<file path="config.mk">
export PLATFORM = asap7
export DESIGN_NAME = rx_cmd_parser
export DESIGN_NICKNAME = d
export VERILOG_FILES = /design/src/rtl/rx_cmd_parser.sv
export SDC_FILE = /design/constraint.sdc
export NUM_CORES = 1
export LEC_CHECK = 0
export ABC_AREA = 1
export BUFFER_PORTS_ARGS = -buffer_cell BUFx3_ASAP7_75t_R
export CAP_MARGIN = 40
export CORE_MARGIN = 1
export CORE_UTILIZATION = 40
export CORNER = BC
export DETAILED_ROUTE_END_ITERATION = 8
export MAX_ROUTING_LAYER = M5
export SKIP_CTS_REPAIR_TIMING = 1
export SLEW_MARGIN = 20
export SYNTH_ARGS = -nofsm -noshare
export SYNTH_HDL_FRONTEND = slang
export SYNTH_SLANG_ARGS = --single-unit
</file>
<file path="constraint.sdc">
# times in ps, capacitances in fF
create_clock -name CLK -period 396 [get_ports CLK]
set_clock_uncertainty 15 [all_clocks]
set_input_delay 79.2 -clock CLK [delete_from_list [all_inputs] [get_ports CLK]]
set_output_delay 79.2 -clock CLK [all_outputs]
set_load 5 [all_outputs]
</file>
<file path="src/rtl/rx_cmd_parser.sv">
// UART byte-stream command parser: assembles AA/BB/CC/DD frames into
// register-file and ALU strobes, with command, address and timeout checking.
module rx_cmd_parser #(
    parameter int ADDR_W   = 4,
    parameter int TIMEOUT  = 2048,
    parameter int OPA_ADDR = 0,
    parameter int OPB_ADDR = 1
) (
    input  logic              CLK,
    input  logic              RST,
    input  logic [7:0]        P_DATA,
    input  logic              DATA_VALID,
    output logic              RF_WrEn,
    output logic              RF_RdEn,
    output logic [ADDR_W-1:0] RF_Address,
    output logic [7:0]        RF_WrData,
    output logic              ALU_EN,
    output logic [3:0]        ALU_FUN,
    output logic              BUSY,
    output logic              CMD_ERR,
    output logic              FRAME_ERR
);

    localparam int CNT_W = $clog2(TIMEOUT + 1);
    localparam logic [CNT_W-1:0]  CNT_LAST = CNT_W'(TIMEOUT - 1);
    localparam logic [ADDR_W-1:0] A_OPA    = ADDR_W'(OPA_ADDR);
    localparam logic [ADDR_W-1:0] A_OPB    = ADDR_W'(OPB_ADDR);

    typedef enum logic [2:0] {
        S_IDLE,
        S_WR_ADDR,
        S_WR_DATA,
        S_RD_ADDR,
        S_OPA,
        S_OPB,
        S_ALU_FUN
    } state_t;

    state_t            r_state;
    logic [CNT_W-1:0]  r_cnt;
    logic [ADDR_W-1:0] r_wr_addr;
    logic [7:0]        w_addr_hi;
    logic              w_addr_ok;

    assign w_addr_hi = P_DATA >> ADDR_W;
    assign w_addr_ok = (w_addr_hi == 8'd0);

    always_ff @(posedge CLK) begin
        if (RST) begin
            r_state    <= S_IDLE;
            r_cnt      <= '0;
            r_wr_addr  <= '0;
            RF_WrEn    <= 1'b0;
            RF_RdEn    <= 1'b0;
            RF_Address <= '0;
            RF_WrData  <= '0;
            ALU_EN     <= 1'b0;
            ALU_FUN    <= '0;
            BUSY       <= 1'b0;
            CMD_ERR    <= 1'b0;
            FRAME_ERR  <= 1'b0;
        end else begin
            RF_WrEn   <= 1'b0;
            RF_RdEn   <= 1'b0;
            ALU_EN    <= 1'b0;
            CMD_ERR   <= 1'b0;
            FRAME_ERR <= 1'b0;
            if (DATA_VALID) begin
                // A byte always wins over an expiring timeout.
                r_cnt <= '0;
                unique case (r_state)
                    S_IDLE: begin
                        case (P_DATA)
                            8'hAA: begin r_state <= S_WR_ADDR; BUSY <= 1'b1; end
                            8'hBB: begin r_state <= S_RD_ADDR; BUSY <= 1'b1; end
                            8'hCC: begin r_state <= S_OPA;     BUSY <= 1'b1; end
                            8'hDD: begin r_state <= S_ALU_FUN; BUSY <= 1'b1; end
                            default: CMD_ERR <= 1'b1;
                        endcase
                    end
                    S_WR_ADDR: begin
                        if (w_addr_ok) begin
                            r_wr_addr <= P_DATA[ADDR_W-1:0];
                            r_state   <= S_WR_DATA;
                        end else begin
                            FRAME_ERR <= 1'b1;
                            r_state   <= S_IDLE;
                            BUSY      <= 1'b0;
                        end
                    end
                    S_WR_DATA: begin
                        RF_WrEn    <= 1'b1;
                        RF_Address <= r_wr_addr;
                        RF_WrData  <= P_DATA;
                        r_state    <= S_IDLE;
                        BUSY       <= 1'b0;
                    end
                    S_RD_ADDR: begin
                        if (w_addr_ok) begin
                            RF_RdEn    <= 1'b1;
                            RF_Address <= P_DATA[ADDR_W-1:0];
                        end else begin
                            FRAME_ERR <= 1'b1;
                        end
                        r_state <= S_IDLE;
                        BUSY    <= 1'b0;
                    end
                    S_OPA: begin
                        RF_WrEn    <= 1'b1;
                        RF_Address <= A_OPA;
                        RF_WrData  <= P_DATA;
                        r_state    <= S_OPB;
                    end
                    S_OPB: begin
                        RF_WrEn    <= 1'b1;
                        RF_Address <= A_OPB;
                        RF_WrData  <= P_DATA;
                        r_state    <= S_ALU_FUN;
                    end
                    S_ALU_FUN: begin
                        ALU_EN  <= 1'b1;
                        ALU_FUN <= P_DATA[3:0];
                        r_state <= S_IDLE;
                        BUSY    <= 1'b0;
                    end
                    default: begin
                        r_state <= S_IDLE;
                        BUSY    <= 1'b0;
                    end
                endcase
            end else if (r_state != S_IDLE) begin
                if (r_cnt == CNT_LAST) begin
                    FRAME_ERR <= 1'b1;
                    r_state   <= S_IDLE;
                    BUSY      <= 1'b0;
                    r_cnt     <= '0;
                end else begin
                    r_cnt <= r_cnt + 1'b1;
                end
            end else begin
                r_cnt <= '0;
            end
        end
    end

endmodule

</file>
<file path="asap7_excerpts/config.mk">
# From asap7/config.mk (excerpt)
# A value set with ?= is a default, which the design's own settings replace.
export DONT_USE_CELLS          = *x1p*_ASAP7* *xp*_ASAP7*
export DONT_USE_CELLS          += SDF* ICG*
export IO_PLACER_H             ?= M4
export IO_PLACER_V             ?= M5
export MIN_ROUTING_LAYER       ?= M2
export MIN_CLK_ROUTING_LAYER   ?= M4
export MAX_ROUTING_LAYER       ?= M7
</file>
<file path="asap7_excerpts/tech.lef">
# From asap7/lef/asap7_tech_1x_201209.lef (excerpt)
LAYER M1
  TYPE ROUTING ;
  DIRECTION VERTICAL ;
  PITCH 0.036 ;
  WIDTH 0.018 ;
END M1
LAYER M2
  TYPE ROUTING ;
  DIRECTION HORIZONTAL ;
  WIDTH 0.018 ;
  PITCH 0.045 0.036 ;
END M2
LAYER M3
  TYPE ROUTING ;
  DIRECTION VERTICAL ;
  PITCH 0.036 ;
  WIDTH 0.018 ;
END M3
LAYER M4
  TYPE ROUTING ;
  DIRECTION HORIZONTAL ;
  PITCH 0.048 ;
  WIDTH 0.024 ;
END M4
LAYER M5
  TYPE ROUTING ;
  DIRECTION VERTICAL ;
  PITCH 0.048 ;
  WIDTH 0.024 ;
END M5
LAYER M6
  TYPE ROUTING ;
  DIRECTION HORIZONTAL ;
  PITCH 0.064 ;
  WIDTH 0.032 ;
END M6
LAYER M7
  TYPE ROUTING ;
  DIRECTION VERTICAL ;
  PITCH 0.064 ;
  WIDTH 0.032 ;
  TYPE ROUTING ;
  DIRECTION VERTICAL ;
END M7
# From asap7/lef/asap7sc7p5t_28_R_1x_220121a.lef (excerpt)
SITE asap7sc7p5t
  CLASS CORE ;
  SIZE 0.054 BY 0.270 ;
END asap7sc7p5t
</file>
<file path="asap7_excerpts/setRC.tcl">
# From asap7/setRC.tcl (excerpt)
# Resistance in kohm and capacitance in fF, per um of wire. Final timing uses extracted values instead.
set_layer_rc -layer M2 -resistance 4.62311E-02 -capacitance 1.84542E-01
set_layer_rc -layer M3 -resistance 3.63251E-02 -capacitance 1.53955E-01
set_layer_rc -layer M4 -resistance 2.03083E-02 -capacitance 1.89434E-01
set_layer_rc -layer M5 -resistance 1.93005E-02 -capacitance 1.71593E-01
set_layer_rc -layer M6 -resistance 1.18619E-02 -capacitance 1.76146E-01
set_layer_rc -layer M7 -resistance 1.25311E-02 -capacitance 1.47030E-01
set_wire_rc -signal -resistance 3.23151E-02 -capacitance 1.73323E-01
set_wire_rc -clock -resistance 5.13971E-02 -capacitance 1.44549E-01
</file>
<file path="asap7_excerpts/cells.lib">
/* Parts of the Liberty data used for synthesis and timing (excerpt, values as in the source). It
   holds, for a selection of cell families, the type with the most instances after synthesis (run
   1). Some cells of the worst setup path after synthesis (run 1) are included. Delay tables are
   given for some arcs of that path, cut to the rows and columns near its slews and loads. The other
   tables are samples, cut to their first index points. All files have the units and conditions of
   the first. Other cells, attributes and tables are omitted. */
/* asap7/lib/NLDM/asap7sc7p5t_INVBUF_RVT_FF_nldm_220122.lib.gz */
library (asap7sc7p5t_INVBUF_RVT_FF_nldm_211120) {
  delay_model : table_lookup;
  capacitive_load_unit (1,ff);
  leakage_power_unit : "1pW";
  time_unit : "1ps";
  voltage_unit : "1V";
  nom_temperature : 0;
  nom_voltage : 0.77;
  operating_conditions (PVT_0P77V_0C) {
    process : 1;
    temperature : 0;
    voltage : 0.77;
  }
  lu_table_template (delay_template_7x7_x1) {
    variable_1 : input_net_transition;
    variable_2 : total_output_net_capacitance;
  }
  cell (BUFx3_ASAP7_75t_R) {
    area : 0.08748;
    pin (Y) {
      direction : output;
      function : "A";
      timing () {
        related_pin : "A";
        timing_sense : positive_unate;
        timing_type : combinational;
        cell_fall (delay_template_7x7_x1) {
          index_1 ("5, 10");
          index_2 ("5.76, 11.52, 23.04");
          values ( \
            "16.5021, 21.2998, 30.376", \
            "18.1104, 22.91, 31.9999" \
          );
        }
      }
    }
    pin (A) {
      direction : input;
      capacitance : 0.693513;
    }
  }
  cell (INVx1_ASAP7_75t_R) {
    area : 0.04374;
    leakage_power () {
      value : 32.6162;
    }
    pin (Y) {
      direction : output;
      function : "!A";
      timing () {
        related_pin : "A";
        timing_sense : negative_unate;
        timing_type : combinational;
        cell_fall (delay_template_7x7_x1) {
          index_1 ("10, 20, 40");
          index_2 ("0.72, 1.44, 2.88");
          values ( \
            "5.91043, 7.93671, 11.3697", \
            "7.4414, 10.1602, 14.3589", \
            "9.35102, 13.0167, 18.6943" \
          );
        }
      }
    }
    pin (A) {
      direction : input;
      capacitance : 0.683716;
    }
  }
}
/* asap7/lib/NLDM/asap7sc7p5t_SIMPLE_RVT_FF_nldm_211120.lib.gz */
library (asap7sc7p5t_SIMPLE_RVT_FF_nldm_250407) {
  lu_table_template (delay_template_7x7) {
    variable_1 : input_net_transition;
    variable_2 : total_output_net_capacitance;
  }
  cell (AND3x1_ASAP7_75t_R) {
    area : 0.08748;
    pin (Y) {
      direction : output;
      function : "(A * B * C)";
      timing () {
        related_pin : "C";
        timing_sense : positive_unate;
        timing_type : combinational;
        cell_fall (delay_template_7x7) {
          index_1 ("10, 20");
          index_2 ("1.44, 2.88, 5.76");
          values ( \
            "15.0537, 18.5917, 25.3606", \
            "17.9579, 21.5274, 28.2997" \
          );
        }
      }
    }
    pin (A) {
      direction : input;
      capacitance : 0.653322;
    }
    pin (B) {
      direction : input;
      capacitance : 0.612447;
    }
    pin (C) {
      direction : input;
      capacitance : 0.645417;
    }
  }
  cell (NAND2x1_ASAP7_75t_R) {
    area : 0.08748;
    cell_leakage_power : 73.0228;
    leakage_power () {
      value : 73.0228;
    }
    pin (Y) {
      direction : output;
      function : "(!A) + (!B)";
      timing () {
        related_pin : "A";
        timing_sense : negative_unate;
        timing_type : combinational;
        cell_rise (delay_template_7x7) {
          index_1 ("5, 10, 20, 40");
          index_2 ("0.72, 1.44, 2.88");
          values ( \
            "7.75494, 9.7572, 13.6493", \
            "9.39398, 11.4082, 15.3268", \
            "12.2943, 14.6909, 18.764", \
            "16.4925, 19.5726, 24.8797" \
          );
        }
      }
    }
    pin (A) {
      direction : input;
      capacitance : 1.07898;
    }
    pin (B) {
      direction : input;
      capacitance : 1.08055;
    }
  }
  cell (NOR2x1_ASAP7_75t_R) {
    area : 0.08748;
    cell_leakage_power : 45.8729;
    leakage_power () {
      value : 45.8729;
    }
    pin (Y) {
      direction : output;
      function : "(!A * !B)";
    }
    pin (A) {
      direction : input;
      capacitance : 1.08944;
    }
    pin (B) {
      direction : input;
      capacitance : 1.10419;
    }
  }
}
/* asap7/lib/NLDM/asap7sc7p5t_SEQ_RVT_FF_nldm_220123.lib */
library (asap7sc7p5t_SEQ_RVT_FF_nldm_220123) {
  power_lut_template (passive_power_template_7x1) {
    variable_1 : input_transition_time;
  }
  cell (DFFHQNx1_ASAP7_75t_R) {
    area : 0.2916;
    leakage_power () {
      value : 150.698;
    }
    pin (QN) {
      direction : output;
      function : "IQN";
    }
    pin (CLK) {
      direction : input;
      capacitance : 0.52201;
      internal_power () {
        when : "(!D * !QN)";
        fall_power (passive_power_template_7x1) {
          index_1 ("5, 10, 20");
          values ( \
            "0.729938, 0.724046, 0.718802" \
          );
        }
      }
    }
    pin (D) {
      direction : input;
      capacitance : 0.62135;
    }
    ff (IQN,IQNN) {
      clocked_on : "CLK";
      next_state : "!D";
    }
  }
}
</file>
### Word level (Yosys, flattened, before mapping)

Cells that the tools add are included.

| storage, ports and cells | value |
|---|---|
| register bits | 41 |
| bits in latches | 0 |
| RAM bits | 0 |
| bits in read-only memories | 0 |
| input bits | 11 |
| output and inout port bits | 22 |
| word-level logic and storage cells | 76 |
| memories kept | 0 |

| cells by class | value |
|---|---|
| add/subtract/negate cells | 1 |
| $mul | 0 |
| divide/modulo/power cells | 0 |
| $lt $le $gt $ge | 0 |
| equal/unequal tests | 16 |
| shift-type cells | 0 |
| multiplexer cells | 23 |
| bitwise logic cells | 4 |
| reductions and logical operators | 20 |

Operators by type and width:

| cell | number |
|---|---|
| 8-bit equality test (second input constant) | 4 |
| 3-bit case mux with 4 select lines | 2 |
| 4-bit case mux with 4 select lines | 1 |
| 1-bit 2-to-1 mux | 14 |
| 12-bit by 1-bit adder with 12-bit output (second input constant) | 1 |
| 12-bit by 11-bit equality test with 1-bit output (second input constant) | 1 |
| 3-bit equality test (second input constant) | 3 |
| 3-bit 2-to-1 mux | 3 |
| 3-bit AND reduction | 3 |
| 3-bit OR reduction | 3 |
| 8-bit logical NOT | 1 |
| 4-bit OR reduction | 2 |
| 3-bit by 2-bit equality test with 1-bit output (second input constant) | 2 |
| 3-bit != test (second input constant) | 2 |
| 6-bit by 2-bit != test with 1-bit output (second input constant) | 1 |
| 2-bit OR reduction | 3 |
| 5-bit AND reduction | 1 |
| 4-bit 2-to-1 mux | 1 |
| 2-bit != test (second input constant) | 2 |
| 1-bit inverter | 4 |
| 2-bit AND reduction | 2 |
| 2-bit nonzero test | 2 |
| 4-bit nonzero test | 1 |
| 3-bit by 1-bit equality test with 1-bit output (second input constant) | 1 |
| other kinds (4) | 4 |

### Logic depth before layout (Yosys ltp)

Gate-level depths: netlist (run 1).

| logic depth | value |
|---|---|
| word-level depth | 5 |
| depth in mapped cells | 8 |
| depth with buffers taken out | 8 |

### Worst setup path after synthesis (run 1)

Ideal clock, no wire load.

| timing | value |
|---|---|
| kind | input to register |
| start | in DATA_VALID |
| end | reg r_wr_addr[0] |
| library setup time | 10.1 ps |
| arrival time | 194.2 ps |
| required time | 370.9 ps |
| setup slack | 176.7 ps |
| stages | 7 |
| path buffers | 1 |
| cell sequence | BUFx3 AND3x1 NAND2x1 INVx1 NAND2x1 NAND2x1 OA211x2 |

| on the way | value |
|---|---|
| cells in the longest elaborated chain, start to end | 1 |

RTL lines:

| element | RTL line | source |
|---|---|---|
| from (decl) | 12 | `input logic DATA_VALID,` |
| 3-bit AND reduction (no source line) | -- |  |
| to (signal assigned) | 83 | `r_wr_addr <= P_DATA[ADDR_W-1:0];` |
| to (decl) | 41 | `logic [ADDR_W-1:0] r_wr_addr;` |

Every way passes these cells.
A chain may end at the register's enable or synchronous reset.

### Worst setup path in the final report (run 1)

| timing | value |
|---|---|
| start | reg r_state[1] |
| end | reg RF_Address[3] |

| on the way | value |
|---|---|
| cells in the longest elaborated chain, start to end | 3 |
| elaborated cells between the ends (all ways) | 8 |
| those cells by class | eq/ne: 5; mux: 1; reduce/logical: 2 |

RTL lines:

| element | RTL line | source |
|---|---|---|
| from (decl) | 39 | `state_t r_state;` |
| from (signal assigned) | 50 | `r_state <= S_IDLE;` |
| from (signal assigned) | 74 | `8'hAA: begin r_state <= S_WR_ADDR; BUSY <= 1'b1; end` |
| from (signal assigned) | 75 | `8'hBB: begin r_state <= S_RD_ADDR; BUSY <= 1'b1; end` |
| 3-bit by 2-bit equality test with 1-bit output / 3-bit equality test (equally long branches) | 71 | `unique case (r_state)` |
| 4-bit nonzero test (no source line) / 2-bit != test (equally long branches) | -- |  |
| 3-bit AND reduction (no source line) | -- |  |
| to (signal assigned) | 93 | `RF_Address <= r_wr_addr;` |
| to (signal assigned) | 101 | `RF_Address <= P_DATA[ADDR_W-1:0];` |
| to (decl) | 15 | `output logic [ADDR_W-1:0] RF_Address,` |

Parallel ways exist; a longest one is shown, timed or not.

### Cells and area after synthesis (run 1), for the excerpt's cell types

Instances and area:

| cell type | number | total area (µm²) |
|---|---|---|
| INVx1 | 47 | 2.056 |
| DFFHQNx1 | 41 | 11.956 |
| NOR2x1 | 27 | 2.362 |
| NAND2x1 | 22 | 1.925 |
| AND3x1 | 12 | 1.050 |
| BUFx3 | 1 | 0.087 |
| types not in the excerpt (23) | 95 | 11.154 |
| total | 245 | 30.589 |

### Slew, load and delay along the worst setup path after synthesis (run 1)

Ideal clock, no wire load.

| launch | value |
|---|---|
| kind | input to register |
| arrival at the input port | 79.2 ps |

Arc by arc:

| cell type | pins | edges | input slew (ps) | fanout | load (fF) | arc delay (ps) | arrival at the output (ps) |
|---|---|---|---|---|---|---|---|
| BUFx3 | A->Y | fall->fall | 0.0 | 10 | 10.10 | 18.5 | 97.7 |
| AND3x1 | C->Y | fall->fall | 19.7 | 2 | 1.53 | 18.1 | 115.8 |
| NAND2x1 | A->Y | fall->rise | 10.1 | 3 | 1.91 | 12.7 | 128.5 |
| INVx1 | A->Y | rise->fall | 17.0 | 1 | 1.08 | 8.2 | 136.8 |
| NAND2x1 | B->Y | fall->rise | 9.7 | 8 | 6.60 | 23.7 | 160.5 |
| NAND2x1 | B->Y | rise->fall | 44.4 | 1 | 0.43 | 7.8 | 168.3 |
| OA211x2 | B->Y | fall->fall | 11.3 | 1 | 0.62 | 25.9 | 194.2 |

| end of the path | value |
|---|---|
| arrival time | 194.2 ps |
| required time | 370.9 ps |
| setup slack | 176.7 ps |

==> results.md, run 1 <==
* Largest net degree at the start of global routing at 19
* RR Startpoint: r_state[1]
* Vias per cell at 5.72
* Sw frac at 25.2%
* Hold_sp: r_cnt[11]
* Layout filler cell count at 411
* Number of clock buffers inserted by TritonCTS at 5
* Number of max-cap violations at 0
* Static power due to leakage at 22.2 nW
* Non-filler cells in the finished layout at 342
* Diodes inserted at 0
* Average cell area after synthesis at 0.125 um2
* Wire length reported by the detailed router at 488 um
* Fmax at 4550 MHz
* Synth Instances at 245
* Cell accounting for the most synthesized area: DFFHQNx1_ASAP7_75t_R
* Net Switching at 0.0649 mW
* Wire length of the first global-routing pass at 833 um
* Top cell type's share of synthesized area at 39.1%
* Instance area at placement at 34.6 um2
* CTS tree: built
* Run status: complete, no violations
* Synthesized cell area at 30.6 um2
* Post-route antenna net violation count at 0
* Clock Sink Count at 41
* Ys Warns at 1
* Headroom to the max-slew limit at 73.1%
* Overflow after GRT at 0
* Worst Setup Path Type: reg2reg
* Slack of the worst reg-to-reg path at 176 ps
* CP Launch Type: register
* Class of the tightest hold or removal check: reg2reg
* Worst Path Max Fanout at 17
* Total of flip-flops plus latches after synthesis at 41
* Logic depth of the worst register-to-register path at 6
* Die Ht at 10.7 um
* Final Net Count at 289
* Residual DRC at 0
* Die Outline Area at 115 um2
* Area used by multi-input combinational logic at 15.6 um2
* Cell with the most instances after synthesis: INVx1_ASAP7_75t_R
* Horizontal die dimension at 10.7 um
* Sequential fraction of the synthesis area at 39.1%
* Fraction of layout instances using a drive strength above 1 at 32.7%
* Worst min-delay path endpoint: r_cnt[11]
* Fraction of power consumed by sequential logic at 61.4%
* Clk Tree Root Cell: BUFx2_ASAP7_75t_R
* Critical register-to-register path endpoint: RF_Address[3]
* Clock group share of total power at 29.4%
* Clock transition at path regs at 27 ps
* Core box area at 75.1 um2
* Maximum count of clock buffers along a single path at 2
* Routed wirelength normalized by instance count at 1.43 um
* Number of top-level design ports at 33
* # H-tree levels at 2
* Fin. Hold Viols at 0
* Storage element area at 12.0 um2
* Signal arrival time at the worst endpoint at 235 ps
* DP HPWL at 369 um
* First-pass DRT Iterations at 2
* Async set-or-reset flop fraction in the synthesized netlist at 0%
* Worst-skew pair later-pin latency at 39 ps
* Combinational share of power at 9.2%
* Clock period minus worst slack at 220 ps
* Starting density of the core at 40.7%
* Area Growth Syn to Fin at 14.9%
* Number of standard-cell rows in the floorplan at 32
* Number of placed instances with taps included at 335
* Setup repair after global routing missed its margin: no
* Predominant post-synthesis flop cell: DFFHQNx1_ASAP7_75t_R
* Vias in the first global route at 1903
* DR vias at 1957
* Distinct cells, synth at 29
* Final Cycle Share at 55.5%
* Detailed router's first-iteration violation count at 55
* Pwr dens at 7320 mW/mm2
* Number of nets in the synthesized netlist at 256
* Ranking of synthesized cells by area: DFFHQNx1_ASAP7_75t_R 39%, NOR2x1_ASAP7_75t_R 7.7%, INVx1_ASAP7_75t_R 6.7%
* Final number of max-transition violations at 0
* All-layer global routing usage at 7.40%
* Final weighted congestion of routability-driven global placement at 0.540
* Total negative slack at 0 ps
* Max IR drop VDD at 1.94 mV
* IO Port Bufs at 32
* Number of endpoints failing setup at the final stage at 0
* Capturing element type of the critical path: register
* Worst Tran Pin Value at 86.2 ps
* Area of all placed cells without fillers at 35.1 um2
* Cell types with the highest counts after synthesis: 47 x INVx1_ASAP7_75t_R, 41 x DFFHQNx1_ASAP7_75t_R, 27 x NOR2x1_ASAP7_75t_R
* Hold-critical path depth at 2
* Cell-internal power at 0.192 mW
* Data required time at the worst endpoint at 411 ps
==> stage by stage <==
stage                     utilization [%]  hold slack (ps)  power [mW]  setup WS [ps]
after detailed placement             46.0             28.5       0.188            159
after CTS                            46.8             29.6       0.259            174
after global placement               46.0             28.6       0.188            160
final                                46.8             29.6       0.257            176
after global routing                 46.8             31.6       0.264            166
after floorplan                         -             27.5       0.181            177
==> layout make-up <==
class                           count  share of cell area [%]
Clock buffer                        7                    1.58
Inverter                           52                    6.80
Multi-Input combinational cell    146                    44.3
Sequential cell                    41                    34.0
Tap cell                           64                    5.31
Timing Repair Buffer               32                    7.97
==> flip-flops by register name, indices dropped and copies added, names as in the netlist, 3 cells and up <==
signal and cells:
r_cnt 12, ALU_FUN 4, RF_WrData 8, RF_Address 4, r_state 3, r_wr_addr 4
==> how the worst max path moves through the flow <==
stage,from,endpoint,slack [ps],cells after the start
after detailed placement,P_DATA[4],r_wr_addr[0],159,8
after floorplan,DATA_VALID,r_wr_addr[0],177,7
after CTS,r_state[1],RF_Address[3],174,6
final,r_state[1],RF_Address[3],176,6
after global routing,r_state[1],RF_Address[3],166,6
after global placement,P_DATA[4],r_wr_addr[1],160,8
==> per-layer routing <==
metal / share of wire [%] / routed length, um / GRT usage, %
M7: 0 / 0 / -
M6: 0 / 0 / -
M5: 3.9 / 19 / 2.31
M4: 6.4 / 31 / 1.69
M3: 43 / 208 / 10.0
M2: 47 / 228 / 14.0
==> power by group through the flow <==
| stage | registers [mW] | clock network, mW | logic, mW |
|---|---|---|---|
| after floorplan | 0.164 | 0 | 0.0168 |
| after global routing | 0.158 | 0.0816 | 0.0250 |
| after CTS | 0.158 | 0.0775 | 0.0240 |
| final | 0.158 | 0.0755 | 0.0238 |
| after detailed placement | 0.164 | 0 | 0.0239 |
| after global placement | 0.164 | 0 | 0.0240 |
==> placed cells by master (no fill, tap or decap), types with 2 or more instances in the layout <==
master	n
NAND2x1_ASAP7_75t_R	22
AOI22x1_ASAP7_75t_R	3
OA21x2_ASAP7_75t_R	14
BUFx2_ASAP7_75t_R	6
AND3x1_ASAP7_75t_R	12
OR3x1_ASAP7_75t_R	2
NAND3x1_ASAP7_75t_R	2
NOR3x1_ASAP7_75t_R	2
INVx2_ASAP7_75t_R	4
NOR2x1_ASAP7_75t_R	27
OA211x2_ASAP7_75t_R	13
OAI21x1_ASAP7_75t_R	7
BUFx3_ASAP7_75t_R	32
AND2x2_ASAP7_75t_R	6
NOR2x2_ASAP7_75t_R	2
NAND2x2_ASAP7_75t_R	4
AOI21x1_ASAP7_75t_R	11
AO21x1_ASAP7_75t_R	9
INVx1_ASAP7_75t_R	47
DFFHQNx1_ASAP7_75t_R	41
XOR2x2_ASAP7_75t_R	4
==> cell families after synthesis <==
kind of cell | share of synthesized area, %
AOI/OAI and AO/OA | 21.9
and+or+nand+nor | 26.9
xor gates and xnor gates | 2.10
DFF | 39.1
buffers and inverters | 10.0
==> critical path, cell delays in order, from the launching register on <==
cell,delay [ps]
DFFHQNx1_ASAP7_75t_R,68
NOR2x1_ASAP7_75t_R,23
AO21x2_ASAP7_75t_R,26
NAND2x2_ASAP7_75t_R,27
OA21x2_ASAP7_75t_R,28
INVx2_ASAP7_75t_R,13
AOI21x1_ASAP7_75t_R,9
Power figures use the tool's default switching activity.
==> run 2: changes to the inputs <==
ABC_AREA = 0   (was 1)
clock period = 215 ps   (was 396 ps; I/O delays follow)
==> run 2 against run 1 <==
Effect of this change: global-route usage increased by 0.81 points; flip-flop and latch count unchanged; worst hold slack got worse by 24 ps; largest power group unchanged; via count grew 7.6%; first-iteration DRC count down 73%; sequential share of layout area shrank 1.0 points; clock power rose to 2.8 times the previous value; critical endpoint is now BUSY; non-clock buffer count up 24.
==> results.md, run 2 <==
* Final Net Count at 289
* # H-tree levels at 2
* Wire length reported by the detailed router at 543 um
* Core box area at 71.4 um2
* Predominant post-synthesis flop cell: DFFHQNx1_ASAP7_75t_R
* Worst-path cell chain: OR5x2, OR5x2, BUFx3, AO221x1, AOI221x1
* Cell types with the highest counts after synthesis: 41 x DFFHQNx1_ASAP7_75t_R, 33 x INVx1_ASAP7_75t_R, 31 x NAND2x1_ASAP7_75t_R
* Number of max-cap violations at 0
* Cell accounting for the most synthesized area: DFFHQNx1_ASAP7_75t_R
* Pwr dens at 21200 mW/mm2
* Wire length the detailed router placed on M2 at 238 um
* Total of flip-flops plus latches after synthesis at 41
* DP HPWL at 406 um
* Leading cell type in the layout, fill and taps excluded: BUFx3_ASAP7_75t_R
* M4 WL post-DR at 34 um
* Layout filler cell count at 396
* Number of placed instances with taps included at 332
* Most frequent cells in the layout: 53 x BUFx3_ASAP7_75t_R, 41 x DFFHQNx1_ASAP7_75t_R, 33 x INVx1_ASAP7_75t_R
* All-layer global routing usage at 8.20%
* Vias in the first global route at 2042
* Post-route antenna net violation count at 0
* DR vias at 2105
* Worst Tran Pin Value at 58.7 ps
* Number of standard-cell rows in the floorplan at 31
* IO Port Bufs at 32
* Die Ht at 10.6 um
* Class of the tightest hold or removal check: in2reg
* Headroom to the max-slew limit at 81.7%
* Number of nets in the synthesized netlist at 240
* Ys Warns at 1
* Area Growth Syn to Fin at 22.7%
* Synth Instances at 229
* Ranking of synthesized cells by area: DFFHQNx1_ASAP7_75t_R 41%, NAND2x1_ASAP7_75t_R 9.2%, OA211x2_ASAP7_75t_R 8.3%
* Cell with the most instances on the worst path: OR5x2_ASAP7_75t_R
* Diodes inserted at 0
* Top cell type's share of synthesized area at 40.5%
* Setup repair after global routing missed its margin: no
* Run status: complete, no violations
* Signal arrival time at the worst endpoint at 224 ps
* Number of flip-flops under the largest register name at 12
* Wire length of the first global-routing pass at 901 um
* Max IR drop VDD at 4.98 mV
* Slowest cell on crit path: OR5x2_ASAP7_75t_R
* Clock Sink Count at 41
* Clk Tree Root Cell: BUFx2_ASAP7_75t_R
* Non-filler cells in the finished layout at 341
* Async set-or-reset flop fraction in the synthesized netlist at 0%
* Fmax at 4760 MHz
* Hold_sp: P_DATA[6]
* Stage delay of the slowest cell on the critical path at 44 ps
* Routed wirelength normalized by instance count at 1.59 um
* Starting density of the core at 41.3%
* Number of endpoints failing setup at the final stage at 0
* Start point of the critical path: r_cnt[4]
* CTS tree: built
* Final number of max-transition violations at 0
* Detailed router's first-iteration violation count at 15
* Number of top-level design ports at 33
* Largest net degree at the start of global routing at 18
* Final weighted congestion of routability-driven global placement at 0.571
* Average cell area after synthesis at 0.129 um2
* CP Launch Type: register
* Cell with the most instances after synthesis: DFFHQNx1_ASAP7_75t_R
* Static power due to leakage at 24.7 nW
* Worst-skew pair later-pin latency at 41 ps
* Largest regs: r_cnt (12), RF_WrData (8)
* Overflow after GRT at 0
* RR Startpoint: r_cnt[4]
* First-pass DRT Iterations at 4
* Clock transition at path regs at 31 ps
* Worst Setup Path Type: reg2reg
* Horizontal die dimension at 10.6 um
* Pwr Total at 0.768 mW
* Die Outline Area at 112 um2
* Clock period minus worst slack at 210 ps
* Tightest hold margin at 5.69 ps
* Sequential fraction of the synthesis area at 40.5%
* Synthesized cell area at 29.5 um2
* Vias per cell at 6.17
* Distinct cells, synth at 41
* Maximum count of clock buffers along a single path at 2
* Fin. Hold Viols at 0
* Number of clock buffers inserted by TritonCTS at 5
* Data required time at the worst endpoint at 229 ps
* Final Cycle Share at 97.6%
* Fraction of layout instances using a drive strength above 1 at 40.1%
* Worst Path Max Fanout at 5
* Residual DRC at 0
* Capturing element type of the critical path: register
* Register with the highest flop count: r_cnt
* Amount of wire on M3 after detailed routing at 253 um
run 2: metal layers:
| layer | GRT usage [%] | up-vias | share of wire (%) |
|---|---|---|---|
| M7 | - | - | 0 |
| M6 | - | 0 | 0 |
| M5 | 1.93 | 0 | 2.9 |
| M4 | 2.25 | 23 | 6.3 |
| M3 | 12.1 | 90 | 47 |
| M2 | 14.5 | 1110 | 44 |
| M1 | - | 882 | - |
run 2: worst max-delay path: cells and delay by family, from the launching register on:
kind / cells / cell delay (ps)
AO/OA/AOI/OAI: 2 / 34
buffers and inverters: 1 / 18
flip-flops: 1 / 43
AND/OR/NAND/NOR: 2 / 88
run 2: path summary, 6_finish.rpt:
path	to	slack (ps)	cells past startpoint
hold / removal	RF_WrData[6]	6	2
setup reg to reg	BUSY	5	5
hold reg to reg	BUSY	26	1
setup / recovery	BUSY	5	5
run 2: per-stage QoR:
| step | cell area [um2] | setup TNS, ps | util (%) | setup slack, ps |
|---|---|---|---|---|
| floorplan | 29.5 | -6.91 | - | -6.91 |
| global placement | 35.2 | 0 | 49.2 | 8.66 |
| detailed placement | 35.2 | 0 | 49.2 | 7.22 |
| CTS | 36.1 | 0 | 50.6 | 4.70 |
| global route | 36.2 | 0 | 50.7 | 1.71 |
| finish | 36.2 | 0 | 50.7 | 5.13 |
run 2: cells by family after synthesis:
group / after synthesis / synth area share, %
AO/OA/AOI/OAI: 51 / 21.4
XOR/XNOR: 2 / 1.09
flip-flops: 41 / 40.5
buffers and inverters: 48 / 8.79
AND/OR/NAND/NOR: 87 / 28.2
run 2: layout make-up:
type / count / area [um2] / area share, %
inverters: 34 / 1.50 / 4.15
repair buffers: 56 / 5.00 / 13.8
clock buffers: 6 / 0.802 / 2.22
well taps: 62 / 1.81 / 4.99
clock inverters: 2 / 0.175 / 0.483
flip-flops and latches: 41 / 12.0 / 33.0
multi-input cells: 140 / 15.0 / 41.3
run 2: where the power goes:
| group | internal, mW | switching, mW |
|---|---|---|
| sequential | 0.320 | 0.0161 |
| clock | 0.101 | 0.108 |
| combinational | 0.107 | 0.116 |
==> run 3: changes to the inputs <==
RECOVER_POWER = 25   (was default)
==> run 3 against run 2 <==
Effect of this change: sequential power is essentially flat; via count about the same; global-route usage is the same; cell count unchanged; largest cell class unchanged; largest power group unchanged; highest routed layer unchanged.
==> results.md, run 3 (synthesis gave the netlist of run 2 again) <==
* Run status: complete, no violations
* Horizontal die dimension at 10.6 um
* Headroom to the max-slew limit at 81.8%
* DP HPWL at 406 um
* Starting density of the core at 41.3%
* Wire length of the first global-routing pass at 901 um
* # H-tree levels at 2
* Signal arrival time at the worst endpoint at 224 ps
* Final Net Count at 289
* IO Port Bufs at 32
* Final Cycle Share at 97.5%
* Storage element area at 12.0 um2
* Hold_sp: P_DATA[6]
* Most frequent cells in the layout: 42 x BUFx3_ASAP7_75t_R, 41 x DFFHQNx1_ASAP7_75t_R, 33 x INVx1_ASAP7_75t_R
* Diodes inserted at 0
* Fraction of layout instances using a drive strength above 1 at 39.8%
* Layout filler cell count at 401
* Capturing element type of the critical path: register
* Number of flip-flops under the largest register name at 12
* All-layer global routing usage at 8.20%
* Worst Setup Path Type: reg2reg
* Routed wirelength normalized by instance count at 1.60 um
* Worst-skew pair later-pin latency at 41 ps
* Hold-critical path depth at 2
* Number of standard-cell rows in the floorplan at 31
* Clock transition at path regs at 31 ps
* Wire length reported by the detailed router at 544 um
* Final number of max-transition violations at 0
* First-pass DRT Iterations at 3
* Residual DRC at 0
* Number of clock buffers inserted by TritonCTS at 5
* Slack of the worst reg-to-reg path at 5 ps
* Non-filler cells in the finished layout at 341
* Fin. Hold Viols at 0
* Logic depth of the worst register-to-register path at 5
* Clock Sink Count at 41
* Number of top-level design ports at 33
* Class of the tightest hold or removal check: in2reg
* Final weighted congestion of routability-driven global placement at 0.571
* Die Outline Area at 112 um2
* Largest regs: r_cnt (12), RF_WrData (8)
* Setup repair after global routing missed its margin: no
* Core box area at 71.4 um2
* Post-route antenna net violation count at 0
* Static power due to leakage at 24.2 nW
* Data required time at the worst endpoint at 230 ps
* RR Startpoint: r_cnt[4]
* Maximum count of clock buffers along a single path at 2
* Worst min-delay path endpoint: RF_WrData[6]
* Amount of wire on M3 after detailed routing at 256 um
* CTS tree: built
* CP Launch Type: register
* Detailed router's first-iteration violation count at 20
* Die Ht at 10.6 um
* DR vias at 2103
* Number of placed instances with taps included at 332
* Clk Tree Root Cell: BUFx2_ASAP7_75t_R
* Vias per cell at 6.17
* Register with the highest flop count: r_cnt
* Clock period minus worst slack at 210 ps
* Vias in the first global route at 2042
* Max IR drop VDD at 4.97 mV
* Area Growth Syn to Fin at 21.7%
* Wire length the detailed router placed on M2 at 239 um
* Pwr Total at 0.759 mW
* Worst Path Max Fanout at 5
* M4 WL post-DR at 32 um
* Pwr dens at 21100 mW/mm2
* Number of endpoints failing setup at the final stage at 0
* Critical register-to-register path endpoint: BUSY
* Overflow after GRT at 0
* Number of max-cap violations at 0
* Leading cell type in the layout, fill and taps excluded: BUFx3_ASAP7_75t_R
* Worst Tran Pin Value at 58.2 ps
* Largest net degree at the start of global routing at 18
* Worst-case setup margin in the final layout at 5.32 ps
* Fmax at 4770 MHz
* Area used by multi-input combinational logic at 14.8 um2
* Worst slack, placed at 7.22 ps
==> run 3: layout make-up <==
cell class                 count  area share, %
inverter                      34           4.18
clock inverter                 2          0.487
timing repair buffer          56           13.5
sequential                    41           33.3
tap                           62           5.03
clock buffer                   6           2.23
multi-input combinational    140           41.3
==> run 3: how the worst max path moves through the flow <==
| stage | from | endpoint | slack (ps) |
|---|---|---|---|
| 2_1_floorplan | r_cnt[0] | r_state[1] | -7 |
| 3_3_place_gp | r_cnt[4] | r_state[1] | 9 |
| 3_5_place_dp | r_cnt[4] | r_state[1] | 7 |
| 4_1_cts | r_cnt[4] | BUSY | 5 |
| 5_1_grt | r_cnt[4] | BUSY | 2 |
| 6_report | r_cnt[4] | BUSY | 5 |
==> run 3: power breakdown <==
group | internal, mW | total (mW) | switching (mW) | leakage [nW]
Clock | 0.101 | 0.208 | 0.107 | 0.805
Combinational | 0.0999 | 0.216 | 0.116 | 16.6
Sequential | 0.320 | 0.335 | 0.0153 | 6.75
==> run 3: worst max-delay path, stage by stage (launching register included) <==
cell and delay [ps]:
DFFHQNx1_ASAP7_75t_R 43, OR5x2_ASAP7_75t_R 44, OR5x2_ASAP7_75t_R 44, BUFx3_ASAP7_75t_R 18, AO221x1_ASAP7_75t_R 23, AOI221x1_ASAP7_75t_R 11
==> run 3: through the flow <==
stage | setup TNS (ps) | hold WS [ps] | area, um2 | utilization [%]
after floorplan | -6.91 | 22.9 | 29.5 | -
after global placement | 0 | 24.4 | 35.2 | 49.2
after detailed placement | 0 | 25.1 | 35.2 | 49.2
after CTS | 0 | -2.88 | 36.1 | 50.6
after global routing | 0 | 3.18 | 35.9 | 50.3
final | 0 | 5.78 | 35.9 | 50.3
==> run 3: routing by layer <==
layer	track usage [%]	part of all wire, %
M7	-	0
M6	-	0
M5	1.93	2.8
M4	2.25	5.9
M3	12.1	47
M2	14.5	44
